$ cat config.mk
export PLATFORM = asap7
export DESIGN_NAME = core_bus_requester
export DESIGN_NICKNAME = d
export VERILOG_FILES = /design/src/rtl/core_bus_requester.sv
export SDC_FILE = /design/constraint.sdc
export NUM_CORES = 1
export LEC_CHECK = 0
export ABC_AREA = 1
export BUFFER_PORTS_ARGS = -buffer_cell BUFx2_ASAP7_75t_R
export CAP_MARGIN = 20
export CORE_MARGIN = 1
export CORE_UTILIZATION = 50
export CORNER = WC
export CTS_BUF_LIST = BUFx4_ASAP7_75t_R BUFx8_ASAP7_75t_R
export CTS_CLUSTER_SIZE = 40
export DETAILED_ROUTE_END_ITERATION = 12
export GPL_ROUTABILITY_DRIVEN = 0
export GPL_TIMING_DRIVEN = 1
export PLACE_DENSITY_LB_ADDON = 0.25
export SLEW_MARGIN = 20
export SYNTH_ARGS = -nofsm -noshare
export SYNTH_HDL_FRONTEND = slang
export SYNTH_SLANG_ARGS = --single-unit
$ cat constraint.sdc
# times in ps, capacitances in fF
create_clock -name clk -period 1060 [get_ports clk]
set_clock_uncertainty 20 [all_clocks]
set_input_delay 106 -clock clk [delete_from_list [all_inputs] [get_ports clk]]
set_output_delay 106 -clock clk [all_outputs]
set_load 5 [all_outputs]
$ cat src/rtl/core_bus_requester.sv
// rtl/core_bus_requester.sv - core-side initiator for the shared snooping bus
//
// Sits between the L1 cache controller and the bus controller. It accepts one
// miss/upgrade request, arbitrates for the bus, drives a single address phase,
// collects the peer-cache or L2 response and hands it back to L1 with a
// one-cycle strobe. The core is stalled for the whole transaction.
//
// Ports:
//   clk, reset          clock, asynchronous active-high reset
//   miss_*              request from L1 (op, address, write data), sampled in IDLE
//   opcode_in           RISC-V opcode of the instruction that caused the miss
//   stall_out           core pipeline stall
//   resp_*              response to L1: valid strobe, data, source, timeout error
//   req_core, grant     request/grant handshake with the arbiter
//   bus_*_out           address-phase outputs, nonzero only in ADDR
//   opcode_out          opcode driven to the bus in ADDR
//   flush_out           one-cycle abort pulse to the bus controller
//   bus_data_in         response data from the bus controller
//   cache_hit_in        peer-cache snoop hit qualifier for bus_data_in
//   l2_valid_in         L2 response qualifier for bus_data_in

module core_bus_requester #(
  parameter int ADDR_W  = 32,
  parameter int DATA_W  = 32,
  parameter int TIMEOUT = 16
) (
  input  logic              clk,
  input  logic              reset,
  input  logic              miss_req,
  input  logic [1:0]        miss_op,
  input  logic [ADDR_W-1:0] miss_addr,
  input  logic [DATA_W-1:0] miss_wdata,
  input  logic [6:0]        opcode_in,
  output logic              stall_out,
  output logic              resp_valid,
  output logic [DATA_W-1:0] resp_data,
  output logic              resp_src,
  output logic              resp_err,
  output logic              req_core,
  input  logic              grant,
  output logic [1:0]        bus_operation_out,
  output logic [ADDR_W-1:0] bus_address_out,
  output logic [DATA_W-1:0] bus_data_out,
  output logic [6:0]        opcode_out,
  output logic              flush_out,
  input  logic [DATA_W-1:0] bus_data_in,
  input  logic              cache_hit_in,
  input  logic              l2_valid_in
);

  localparam int CNT_W = $clog2(TIMEOUT);

  localparam logic [1:0] OP_NONE = 2'b00;
  localparam logic [1:0] OP_RDX  = 2'b10;
  localparam logic [1:0] OP_UPGR = 2'b11;

  typedef enum logic [2:0] {
    S_IDLE,
    S_REQ,
    S_ADDR,
    S_WAIT_RESP,
    S_DONE
  } state_t;

  state_t             state_q, state_d;
  logic [1:0]         op_q;
  logic [ADDR_W-1:0]  addr_q;
  logic [DATA_W-1:0]  wdata_q;
  logic [6:0]         opcode_q;
  logic [CNT_W-1:0]   cnt_q;

  logic               req_core_q;
  logic [1:0]         bus_op_q;
  logic [ADDR_W-1:0]  bus_addr_q;
  logic [DATA_W-1:0]  bus_data_q;
  logic [6:0]         opcode_out_q;
  logic               flush_q;
  logic               resp_valid_q;
  logic [DATA_W-1:0]  resp_data_q;
  logic               resp_src_q;
  logic               resp_err_q;

  logic accept;
  logic resp_any;
  logic cnt_last;
  logic abort_d;
  logic timeout_d;

  assign accept   = miss_req && (miss_op != OP_NONE);
  assign resp_any = cache_hit_in || l2_valid_in;
  assign cnt_last = (cnt_q == CNT_W'(TIMEOUT - 1));

  // Next-state logic. abort_d covers both a lost grant (retry) and a timeout;
  // a response in the same cycle always takes precedence over either.
  always_comb begin
    state_d   = state_q;
    abort_d   = 1'b0;
    timeout_d = 1'b0;
    case (state_q)
      S_IDLE:  if (accept) state_d = S_REQ;
      S_REQ:   if (grant) state_d = S_ADDR;
      S_ADDR:  state_d = (op_q == OP_UPGR) ? S_DONE : S_WAIT_RESP;
      S_WAIT_RESP: begin
        if (resp_any) begin
          state_d = S_DONE;
        end else if (!grant) begin
          state_d = S_REQ;
          abort_d = 1'b1;
        end else if (cnt_last) begin
          state_d   = S_DONE;
          abort_d   = 1'b1;
          timeout_d = 1'b1;
        end
      end
      S_DONE:  state_d = S_IDLE;
      default: state_d = S_IDLE;
    endcase
  end

  // Registered outputs are computed from the next state so they line up with
  // the state they belong to.
  always_ff @(posedge clk or posedge reset) begin
    if (reset) begin
      state_q      <= S_IDLE;
      op_q         <= OP_NONE;
      addr_q       <= '0;
      wdata_q      <= '0;
      opcode_q     <= '0;
      cnt_q        <= '0;
      req_core_q   <= 1'b0;
      bus_op_q     <= OP_NONE;
      bus_addr_q   <= '0;
      bus_data_q   <= '0;
      opcode_out_q <= '0;
      flush_q      <= 1'b0;
      resp_valid_q <= 1'b0;
      resp_data_q  <= '0;
      resp_src_q   <= 1'b0;
      resp_err_q   <= 1'b0;
    end else begin
      state_q <= state_d;

      if (state_q == S_IDLE && accept) begin
        op_q     <= miss_op;
        addr_q   <= miss_addr;
        wdata_q  <= miss_wdata;
        opcode_q <= opcode_in;
      end

      cnt_q <= (state_q == S_WAIT_RESP && state_d == S_WAIT_RESP) ?
               cnt_q + CNT_W'(1) : '0;

      req_core_q <= (state_d == S_REQ) || (state_d == S_ADDR) ||
                    (state_d == S_WAIT_RESP);

      if (state_d == S_ADDR) begin
        bus_op_q     <= op_q;
        bus_addr_q   <= addr_q;
        bus_data_q   <= (op_q == OP_RDX) ? wdata_q : '0;
        opcode_out_q <= opcode_q;
      end else begin
        bus_op_q     <= OP_NONE;
        bus_addr_q   <= '0;
        bus_data_q   <= '0;
        opcode_out_q <= '0;
      end

      flush_q      <= abort_d;
      resp_valid_q <= (state_d == S_DONE);
      // Data is only captured on a real response; UPGR and timeout return 0.
      resp_data_q  <= (state_q == S_WAIT_RESP && resp_any) ? bus_data_in : '0;
      resp_src_q   <= (state_q == S_WAIT_RESP) && cache_hit_in;
      resp_err_q   <= timeout_d;
    end
  end

  // Stall in the request cycle itself so the core never issues past a miss.
  assign stall_out = (state_q == S_IDLE) ? accept : 1'b1;

  assign req_core          = req_core_q;
  assign bus_operation_out = bus_op_q;
  assign bus_address_out   = bus_addr_q;
  assign bus_data_out      = bus_data_q;
  assign opcode_out        = opcode_out_q;
  assign flush_out         = flush_q;
  assign resp_valid        = resp_valid_q;
  assign resp_data         = resp_data_q;
  assign resp_src          = resp_src_q;
  assign resp_err          = resp_err_q;

endmodule

# --- After elaboration in Yosys (flattened, before gate mapping) ---
# Cells that the tools add are included.
word_totals:
  register_bits: 190
  in_bits: 111
  output_inout_bits: 111
  wordCells: 59
classes:
  n_addsub: 1
  n_eq_ne: 10
  muxes: 22
  n_reduce_logical: 10
op_table:
  columns: ["op", "count"]
  rows:
  - ["32-bit two-way mux", 4]
  - ["3-bit two-way mux", 6]
  - ["3-bit by 2-bit == test with 1-bit output (second input constant)", 4]
  - ["3-bit one-hot mux with 4 select lines", 1]
  - ["1-bit two-way mux", 8]
  - ["7-bit two-way mux", 1]
  - ["3-bit by 1-bit == test with 1-bit output (second input constant)", 2]
  - ["1-bit logical AND", 5]
  - ["4-bit by 1-bit adder with 4-bit output (second input constant)", 1]
  - ["2-bit == test (second input constant)", 2]
  - ["4-bit == test (second input constant)", 1]
  - ["4-bit two-way mux", 1]
  - ["3-bit == test (second input constant)", 1]
  - ["3-bit logical NOT", 1]
  - ["1-bit logical OR", 3]
  - ["2-bit two-way mux", 1]
  - ["2-bit nonzero test", 1]

# --- Depth between registers and ports, before layout ---
# Gate-level depths: netlist (run 1).
logic_depth:
  ltp_word: 8
  mapped_depth: 7
  ltp_nobuf: 7

# --- Worst setup path after synthesis (run 1) ---
# No wires, ideal clock.
synth_timing:
  path_type: "input port to output port"
  start: "input miss_op[1]"
  end: "output stall_out"
  t_arrival_ps: 287.0
  required_ps: 934.0
  setup_slack_ps: 647.0
  cell_stages: 4
  n_path_buf: 1
  path_cell_list: "INVx1 -> AOI21x1 -> BUFx2 -> OR3x1"
synth_via:
  elab_chain_len: 3
synth_rtl:
  columns: ["item", "line", "source"]
  rows:
  - ["from (decl)", "30", "input logic [1:0] miss_op,"]
  - ["2-bit nonzero test", "89", "assign accept = miss_req && (miss_op != OP_NONE);"]
  - ["1-bit logical AND", "89", null]
  - ["1-bit two-way mux", "178", "assign stall_out = (state_q == S_IDLE) ? accept : 1'b1;"]
  - ["to (decl)", "34", "output logic stall_out,"]
# Every way passes these cells.

# --- Worst setup path after layout (run 1) ---
layout_timing:
  start: "register state_q[1]"
  end: "register addr_q[19]"
layout_via:
  elab_chain_len: 2
layout_rtl:
  columns: ["item", "line", "source"]
  rows:
  - ["from (decl)", "65", "state_t state_q, state_d;"]
  - ["from (signal assigned)", "141", "state_q <= state_d;"]
  - ["3-bit logical NOT", "143", "if (state_q == S_IDLE && accept) begin"]
  - ["1-bit logical AND", "143", null]
  - ["to (signal assigned)", "145", "addr_q <= miss_addr;"]
  - ["to (decl)", "67", "logic [ADDR_W-1:0] addr_q;"]
# Every way passes these cells.
# A chain may end at the register's enable or synchronous reset.

==> results of run 1 <==
==> synth_stat cells <==
cell type	n
NOR2x1	52
AOI21x1	2
BUFx2	23
AO21x1	34
DFFASRHQNx1	189
AND2x2	34
AND3x1	69
OAI21x1	2
AND4x1	1
NOR2x2	3
NAND3x1	3
BUFx6f	2
NAND2x2	2
OR3x1	1
NAND3x2	1
OA21x2	39
AOI211x1	1
INVx1	152
BUFx3	7
INVx2	2
TIEHIx1	1
INVx3	2
NAND2x1	47
==> power by group through the flow <==
stage	sequential (mW)	clock (mW)	combinational, mW
floorplan	0.225	0	0.153
global placement	0.225	0	0.181
detailed placement	0.226	0	0.183
CTS	0.223	0.112	0.186
global route	0.225	0.118	0.199
finish	0.223	0.111	0.189
==> cells by family after synthesis <==
logic type,count (synthesis),synth area share (%)
simple gates,213,17.9
flops,189,66.3
buf+inv,188,8.78
compound gates,78,7.02
other cells,1,0.0404
==> layout make-up <==
| type | count | area, um^2 | area share, % |
|---|---|---|---|
| clock buffer | 20 | 3.35 | 2.31 |
| clock inverter | 11 | 1.44 | 0.992 |
| inverter | 156 | 6.95 | 4.78 |
| multi-input combinational | 291 | 27.0 | 18.5 |
| sequential | 189 | 71.6 | 49.2 |
| tap | 108 | 3.15 | 2.16 |
| tie | 189 | 8.27 | 5.68 |
| timing repair buffer | 308 | 23.7 | 16.3 |
==> state kept, by name (all words and copies together) (netlist names), 2 cells and up <==
signal             count
op_q                   2
bus_data_out          32
bus_address_out       32
opcode_q               7
cnt_q                  4
state_q                2
bus_operation_out      2
wdata_q               32
addr_q                32
opcode_out             7
resp_data             32
==> final timing paths <==
kind,to,slack (ps),depth (start not counted)
worst max-delay path,addr_q[19]$_DFFE_PP0P_,507,5
worst min-delay path,resp_err$_DFF_PP0_,14,2
worst max register to register,addr_q[19]$_DFFE_PP0P_,507,5
worst min register to register,bus_address_out[27]$_DFF_PP0_,61,1
max in group asynchronous,opcode_q[1]$_DFFE_PP0P_,707,8
min in group asynchronous,resp_data[28]$_DFF_PP0_,37,4
==> through the flow <==
step	hold WS, ps	power, mW	setup WS, ps	util, %	instance area (um^2)
after floorplan	63.9	0.377	23.0	-	116
after global placement	68.2	0.406	504	62.7	134
after detailed placement	69.9	0.409	500	62.7	134
after CTS	0.0543	0.522	510	66.9	143
after global routing	3.79	0.542	482	68.2	145
final	14.2	0.523	507	68.2	145
==> layout by cell type (no fill, tap or decap), types with 2 or more instances in the layout <==
master and count:
AND2x2 34, AND3x1 69, AO21x1 34, AOI21x1 2
BUFx16f 3, BUFx2 298, BUFx3 2, BUFx4 2
BUFx5 2, BUFx8 18, CKINVDCx5p33 2, DFFASRHQNx1 189
INVx1 151, INVx2 2, INVx3 7, INVx5 2
INVx6 2, NAND2x1 47, NAND2x2 2, NAND3x1 3
NOR2x1 52, NOR2x2 3, OA21x2 39, OAI21x1 2
TIEHIx1 189
==> worst max-delay path: stages, from the launching register on <==
cell and delay, ps:
DFFASRHQNx1 136, INVx3 39, NOR2x2 82, NAND2x2 38, BUFx5 117, OA21x2 67
==> metal layers <==
layer | vias to the layer above | track usage [%]
M1 | 2759 | -
M2 | 3838 | 20.1
M3 | 498 | 18.0
M4 | 115 | 3.43
M5 | 0 | 3.46
M6 | 0 | 0
M7 | - | 0
==> repair_timing <==
action                                  in CTS  in global routing
endpoints found under the setup margin       0                  0
resized for setup                            0                  0
endpoints found under the hold margin       58                 32
hold buffers                                58                 16
==> out/qor.txt, run 1 <==
core box area: 213 um^2
CTS H-Tree Depth: 4
DR vias/cell: 5.67
Hold Vio Cnt, Final: 0
Layout area overhead: 34.5%
Placed Cells: 1,161
largest net degree at the start of global routing: 89
switching share of power: 37.0%
hold path startpoint: grant
RSZ-0062 raised after global routing: false
M4 wire len: 239 um
M3 WL: 1020 um
Post-CTS Setup Inserts: 0
CTS buffer count: 17
total net switching power: 0.193 mW
Routed WL: 2080 um
Post-Syn Instances: 669
DP Wirelength: 1440 um
CP arrival: 617 ps
Setup Crit Path Kind: register to register
Starting DRT DRC Count: 116
CP Launch Type: register
TritonCTS clock tree: built
Post-Layout Cell Count: 1,272
ANT cells: 0
WL/cell: 1.64 um
post-synth top area cell: DFFASRHQNx1
Mapped Area: 108 um^2
DR pass1 iterations: 4
final worst path period need: 553 ps
CTS Root Buffer Type: BUFx4
register area share after synthesis: 66.3%
critical path required time: 1124 ps
post-synthesis cell type count: 23
die span in y: 16.7 um
io pins: 222
GRT Util Overall: 9.10%
#FFs+latches synth: 189
share of layout cells above drive strength 1: 36.3%
clock transition at the registers of the reported paths: 30 ps
clock sinks: 189
f_max: 1.81 GHz
CTS max path bufs: 2
Worst setup startpoint: state_q[1]$_DFF_PP0_
first-pass GRT wire length: 3280 um
M2 WL: 711 um
DR DRC count: 0
Int Power: 0.328 mW
pwr dens: 3590 nW/um^2
clock latency on the worst-skew pair: 116 ps
Worst-Margin Slew: 221 ps
power share of the clock group: 21.3%
Worst slew margin: 31.0%
Mean Syn Cell Area: 0.162 um^2
Setup TNS: 0 ps
critical path endpoint category: register
top post-synthesis cells by area: DFFASRHQNx1 (66%), INVx1 (6.1%), AND3x1 (5.6%)
Filler Cell Count: 1,114
crit-path max FO: 83
fin. max-slew vios: 0
maximum resistive drop on vdd: 0.00162 V
worst reg2reg startpoint: state_q[1]$_DFF_PP0_
Die ar.: 279 um^2
row cnt: 54
maxcap violations: 0
top cell type's share of synthesized area: 66.3%
Die Wd: 16.7 um
run status: complete, no violations
Syn. warnings: 1
Final Net Count: 1,263
share of power burned in combinational logic: 36.1%
DR top layer: M5
Starting Density: 50.7%
total number of vias: 7,210
Sequential Power Share: 42.6%
antenna-violating nets left: 0
total grt overflow: 0
final setup vio count: 0
Port Buf Inserts: 221
Leakage: 1400 nW
period utilisation layout: 52.2%
vias in the first global route: 6,823
HP Class: primary input to register
Note: power is estimated with default switching activity, not from simulation.
==> run 2, diff against run 1 <==
==> constraint.sdc (replaced) <==
# times in ps, capacitances in fF
create_clock -name clk -period 507 [get_ports clk]
set_clock_uncertainty 20 [all_clocks]
set_input_delay 50.7 -clock clk [delete_from_list [all_inputs] [get_ports clk]]
set_output_delay 50.7 -clock clk [all_outputs]
set_load 5 [all_outputs]
==> run 2 against run 1 <==
Compared with the run above:
- highest routed layer unchanged
- combinational power is 150% higher
- critical endpoint is now addr_q[20]$_DFFE_PP0P_
- flip-flop and latch count unchanged
- via count up 16%
- final cell count is 17% higher
- largest cell class unchanged
==> out/qor.txt, run 2 (synthesis gave the netlist of run 1 again) <==
run status: complete, no violations
Worst-Margin Slew: 199 ps (-21.8 ps)
Final Util: 75.1% (+6.9 points)
DP Wirelength: 1470 um (+1.7%)
Multi-input gate area: 27.0 um^2 (unchanged)
GRT Util Overall: 10.6% (+1.5 points)
critical path's top delay family: simple AND/OR/NAND/NOR gates
power share of the clock group: 20.0% (-1.3 points)
Setup TNS: 0 ps (unchanged)
crit-path max FO: 31 (-63%)
commonest non-fill, non-tap cell in the layout: BUFx2
slowest stage delay, CP: 118 ps (-17 ps)
CP arrival: 537 ps (-80 ps)
first-pass GRT wire length: 3850 um (+17%)
CTS H-Tree Depth: 4 (unchanged)
Worst slew margin: 37.8% (+6.8 points)
Worst setup startpoint: resp_valid$_DFF_PP0_
RSZ-0062 raised after global routing: false
CTS resizes: 0 (unchanged)
maximum resistive drop on vdd: 0.00296 V (+83%)
Slowest-stage cell, CP: DFFASRHQNx1
die span in y: 16.7 um (unchanged)
final worst path period need: 474 ps (-79.5 ps)
Worst Path Buf+Inv: 2 (unchanged)
commonest non-fill, non-tap cells in the layout: BUFx2 (518), DFFASRHQNx1 (189), TIEHIx1 (189)
Routed WL: 2470 um (+18%)
Int Power: 0.734 mW (+120%)
Leakage: 1620 nW (+16%)
ANT cells: 0 (unchanged)
critical path required time: 570 ps (-554 ps)
total net switching power: 0.425 mW (+120%)
TritonCTS clock tree: built
register area: 71.6 um^2 (unchanged)
M3 WL: 1290 um (+26%)
HP Class: primary input to async pin
WL/cell: 1.65 um (+0.96%)
Layout area overhead: 48.2%
worst reg2reg startpoint: resp_valid$_DFF_PP0_
critical path endpoint category: register
Starting DRT DRC Count: 177 (+53%)
cell repeated most along the worst path: NAND2x2
core box area: 213 um^2 (unchanged)
Port Buf Inserts: 221 (unchanged)
clock latency on the worst-skew pair: 116 ps (about the same)
io pins: 222 (unchanged)
vias in the first global route: 8,042 (+18%)
f_max: 2.11 GHz (+17%)
CTS Root Buffer Type: BUFx4
CP Launch Type: register
DR pass1 iterations: 4 (unchanged)
total grt overflow: 0 (unchanged)
Setup Crit Path Kind: register to register
DR DRC count: 0 (unchanged)
PnR Total Power: 1.16 mW (+120%)
total number of vias: 8,389 (+16%)
Filler Cell Count: 950 (-15%)
fin. max-slew vios: 0 (unchanged)
Final Net Count: 1,483 (+17%)
maxcap violations: 0 (unchanged)
final setup vio count: 0 (unchanged)
row cnt: 54 (unchanged)
Starting Density: 50.7% (unchanged)
Register-to-Register Setup Slack: 33 ps (-474 ps)
Die ar.: 279 um^2 (unchanged)
Die Wd: 16.7 um (unchanged)
M2 WL: 786 um (+11%)
M4 wire len: 290 um (+21%)
antenna-violating nets left: 0 (unchanged)
period utilisation layout: 93.5% (+41 points)
switching share of power: 36.7% (-0.31 points)
worst-path cell chain: NAND2x2, NOR2x2, NAND2x2, BUFx6f, OA21x2, BUFx2
Hold Vio Cnt, Final: 0 (unchanged)
largest net degree at the start of global routing: 100 (+12%)
clock sinks: 189 (unchanged)
share of layout cells above drive strength 1: 46.5% (+10 points)
Sequential Power Share: 40.0% (-2.6 points)
pwr dens: 7240 nW/um^2 (+100%)
CTS buffer count: 17 (unchanged)
share of power burned in combinational logic: 40.1% (+4.0 points)
DR vias/cell: 5.62 (-0.80%)
CTS max path bufs: 2 (unchanged)
clock transition at the registers of the reported paths: 28 ps (-2 ps)
-- run 2: power by group through the flow --
stage          registers (mW)  clock network (mW)  logic (mW)
3_3_place_gp            0.469                   0       0.386
2_1_floorplan           0.467                   0       0.318
4_1_cts                 0.464               0.233       0.455
5_1_grt                 0.469               0.244       0.488
6_report                0.464               0.232       0.465
3_5_place_dp            0.471                   0       0.390
-- run 2: layout make-up --
class | count | area share, %
flip-flops and latches | 189 | 44.7
repair buffers | 528 | 24.2
multi-input cells | 291 | 16.8
tie cells | 189 | 5.16
inverters | 156 | 4.38
clock buffers | 20 | 2.09
well taps | 108 | 1.96
clock inverters | 11 | 0.655
-- run 2: repair_timing --
action | CTS | global route
hold buffers | 241 | 51
setup buffers | 0 | 0
endpoints found under the hold margin | 208 | 29
endpoints found under the setup margin | 0 | 0
-- run 2: path summary, 6_finish.rpt --
path                                                  to  cells past startpoint
setup / recovery                  addr_q[20]$_DFFE_PP0P_                      6
hold / removal                    resp_data[3]$_DFF_PP0_                      4
setup reg to reg                  addr_q[20]$_DFFE_PP0P_                      6
hold reg to reg            bus_address_out[15]$_DFF_PP0_                      1
max in group asynchronous  bus_address_out[28]$_DFF_PP0_                      5
min in group clk                 wdata_q[14]$_DFFE_PP0P_                      5
-- run 2: stage by stage --
| step | hold WS, ps | std cells | setup slack [ps] | area (um^2) |
|---|---|---|---|---|
| 2_1_floorplan | 33.5 | 857 | 111 | 116 |
| 3_3_place_gp | 65.4 | 1169 | 71.4 | 135 |
| 3_5_place_dp | 65.6 | 1169 | 62.1 | 135 |
| 4_1_cts | -41.4 | 1441 | 37.1 | 157 |
| 5_1_grt | 5.59 | 1492 | 19.4 | 160 |
| 6_report | 10.4 | 1492 | 33.0 | 160 |
-- run 2: tightest hold or removal path: stages --
cell	delay, ps
BUFx2	24
BUFx2	28
BUFx2	36
INVx8	58
-- run 2: metal layers --
| metal | global-route usage (%) | part of all wire [%] |
|---|---|---|
| M3 | 22.3 | 52 |
| M7 | 0 | 0 |
| M6 | 0 | 0 |
| M5 | 3.36 | 4.1 |
| M2 | 23.1 | 32 |
| M4 | 3.32 | 12 |
==> run 3, diff against run 2 <==
--- a/config.mk
+++ b/config.mk
@@ -17,6 +17,7 @@
 export GPL_ROUTABILITY_DRIVEN = 0
 export GPL_TIMING_DRIVEN = 1
 export PLACE_DENSITY_LB_ADDON = 0.25
+export REMOVE_ABC_BUFFERS = 1
 export SLEW_MARGIN = 20
 export SYNTH_ARGS = -nofsm -noshare
 export SYNTH_HDL_FRONTEND = slang
==> run 3 against run 2 <==
Compared with the run above:
- global-route usage fell by 0.25 points
- flip-flop and latch count stayed put
- utilization rose by 0.92 points
- worst setup slack worse by 3.0 ps
- critical path type unchanged
==> out/qor.txt, run 3 (synthesis gave the netlist of run 1 again) <==
run status: complete, no violations
vias in the first global route: 8,028 (-0.17%)
largest net degree at the start of global routing: 66 (-34%)
io pins: 222 (unchanged)
CP Launch Type: register
RSZ-0062 raised after global routing: false
DP Wirelength: 1500 um (+2.2%)
power share of the clock group: 20.5% (+0.5 points)
HP Class: primary input to register
final worst path period need: 477 ps (+2.99 ps)
clock latency on the worst-skew pair: 116 ps (about the same)
Int Power: 0.737 mW (+0.49%)
Setup Crit Path Kind: register to register
DR DRC count: 0 (unchanged)
commonest non-fill, non-tap cells in the layout: BUFx2 (521), DFFASRHQNx1 (189), TIEHIx1 (189)
switching share of power: 37.0% (+0.34 points)
commonest non-fill, non-tap cell in the layout: BUFx2
critical path required time: 572 ps (+2 ps)
Starting Density: 50.7% (unchanged)
Post-Layout Cell Count: 1,497 (+0.34%)
CTS max path bufs: 2 (unchanged)
total net switching power: 0.434 mW (+2.0%)
period utilisation layout: 94.1% (+0.59 points)
Post-CTS Setup Inserts: 0 (unchanged)
pwr dens: 7230 nW/um^2 (-0.19%)
Worst-Margin Slew: 194 ps (-4.63 ps)
Placed Cells: 1,169 (unchanged)
Die ar.: 279 um^2 (unchanged)
post-placement cell area: 135 um^2 (about the same)
Layout area overhead: 50.0%
Port Buf Inserts: 221 (unchanged)
Starting DRT DRC Count: 213 (+20%)
Final Net Count: 1,487 (+0.27%)
CP arrival: 542 ps (+5 ps)
final setup vio count: 0 (unchanged)
critical path endpoint category: register
crit-path max FO: 50 (+61%)
f_max: 2.10 GHz (-0.63%)
Hold Vio Cnt, Final: 0 (unchanged)
ANT cells: 0 (unchanged)
share of power burned in combinational logic: 39.8% (-0.3 points)
Die Wd: 16.7 um (unchanged)
core box area: 213 um^2 (unchanged)
cts hold-fix bufs: 241 (unchanged)
die span in y: 16.7 um (unchanged)
first-pass GRT wire length: 3750 um (-2.5%)
Sequential Power Share: 39.7% (-0.3 points)
Worst slew margin: 39.2% (+1.4 points)
Leakage: 1650 nW (+1.4%)
DR vias/cell: 5.60 (-0.37%)
row cnt: 54 (unchanged)
Finished Cell Area: 162 um^2 (+1.2%)
total number of vias: 8,386 (-0.036%)
CTS Root Buffer Type: BUFx4
total grt overflow: 0 (unchanged)
Routed WL: 2410 um (-2.2%)
maximum resistive drop on vdd: 0.00277 V (-6.6%)
clock sinks: 189 (unchanged)
GRT Util Overall: 10.4% (-0.25 points)
Final Util: 76.0% (+0.92 points)
WL/cell: 1.61 um (-2.6%)
CTS buffer count: 17 (unchanged)
share of layout cells above drive strength 1: 46.7% (+0.19 points)
CTS H-Tree Depth: 4 (unchanged)
clock transition at the registers of the reported paths: 30 ps (+2 ps)
fin. max-slew vios: 0 (unchanged)
maxcap violations: 0 (unchanged)
antenna-violating nets left: 0 (unchanged)
DR pass1 iterations: 4 (unchanged)
TritonCTS clock tree: built
CTS resizes: 0 (unchanged)
run 3: cell count changes in the layout (fill, tap and decap cells not counted), moves of 2 or more:
cell / change
CKINVDCx5p33: +3
BUFx2: +3
BUFx3: -4
INVx3: -2
INVx5: -2
BUFx16f: +2
run 3: final timing paths:
kind	slack (ps)	from	to	cells after the start
worst max register to register	30	state_q[1]$_DFF_PP0_	addr_q[6]$_DFFE_PP0P_	6
min in group asynchronous	29	reset	resp_data[29]$_DFF_PP0_	6
worst min register to register	61	op_q[0]$_DFFE_PP0P_	bus_operation_out[0]$_DFF_PP0_	1
max in group asynchronous	283	reset	bus_data_out[15]$_DFF_PP0_	8
worst min-delay path	6	miss_op[0]	op_q[0]$_DFFE_PP0P_	5
worst max-delay path	30	state_q[1]$_DFF_PP0_	addr_q[6]$_DFFE_PP0P_	6
run 3: layer usage:
metal	routed length [um]	track usage, %	part of all wire, %
M2	748	21.7	31
M3	1290	22.2	53
M4	275	3.62	11
M5	103	3.30	4.3
M6	0	0	0
M7	0	0	0
run 3: metrics by stage:
step	setup TNS (ps)	power, mW	hold slack [ps]	setup slack [ps]
floorplan	-104866	0.776	32.7	-475
global placement	0	0.854	65.3	70.9
detailed placement	0	0.860	65.5	63.3
CTS	0	1.16	-40.6	32.4
global route	0	1.21	0.465	15.2
finish	0	1.17	6.22	30.0
run 3: critical path, stage by stage, from the launching register on:
cell and delay [ps]:
DFFASRHQNx1 136, INVx3 38, NOR2x2 31, NAND2x2 25, BUFx5 81, OA21x2 61
BUFx2 28
run 3: area by class of cell:
cell class,count,area [um^2]
clock buffer,20,3.35
clock inverter,12,2.07
fill,1002,51.1
inverter,156,6.95
multi-input combinational,291,27.0
sequential,189,71.6
tap,108,3.15
tie,189,8.27
timing repair buffer,532,39.8
run 3: power groups by stage:
stage | clock network, mW | registers, mW | logic [mW]
global route | 0.252 | 0.470 | 0.489
finish | 0.241 | 0.466 | 0.467
floorplan | 0 | 0.469 | 0.307
detailed placement | 0 | 0.472 | 0.388
CTS | 0.242 | 0.465 | 0.452
global placement | 0 | 0.471 | 0.384
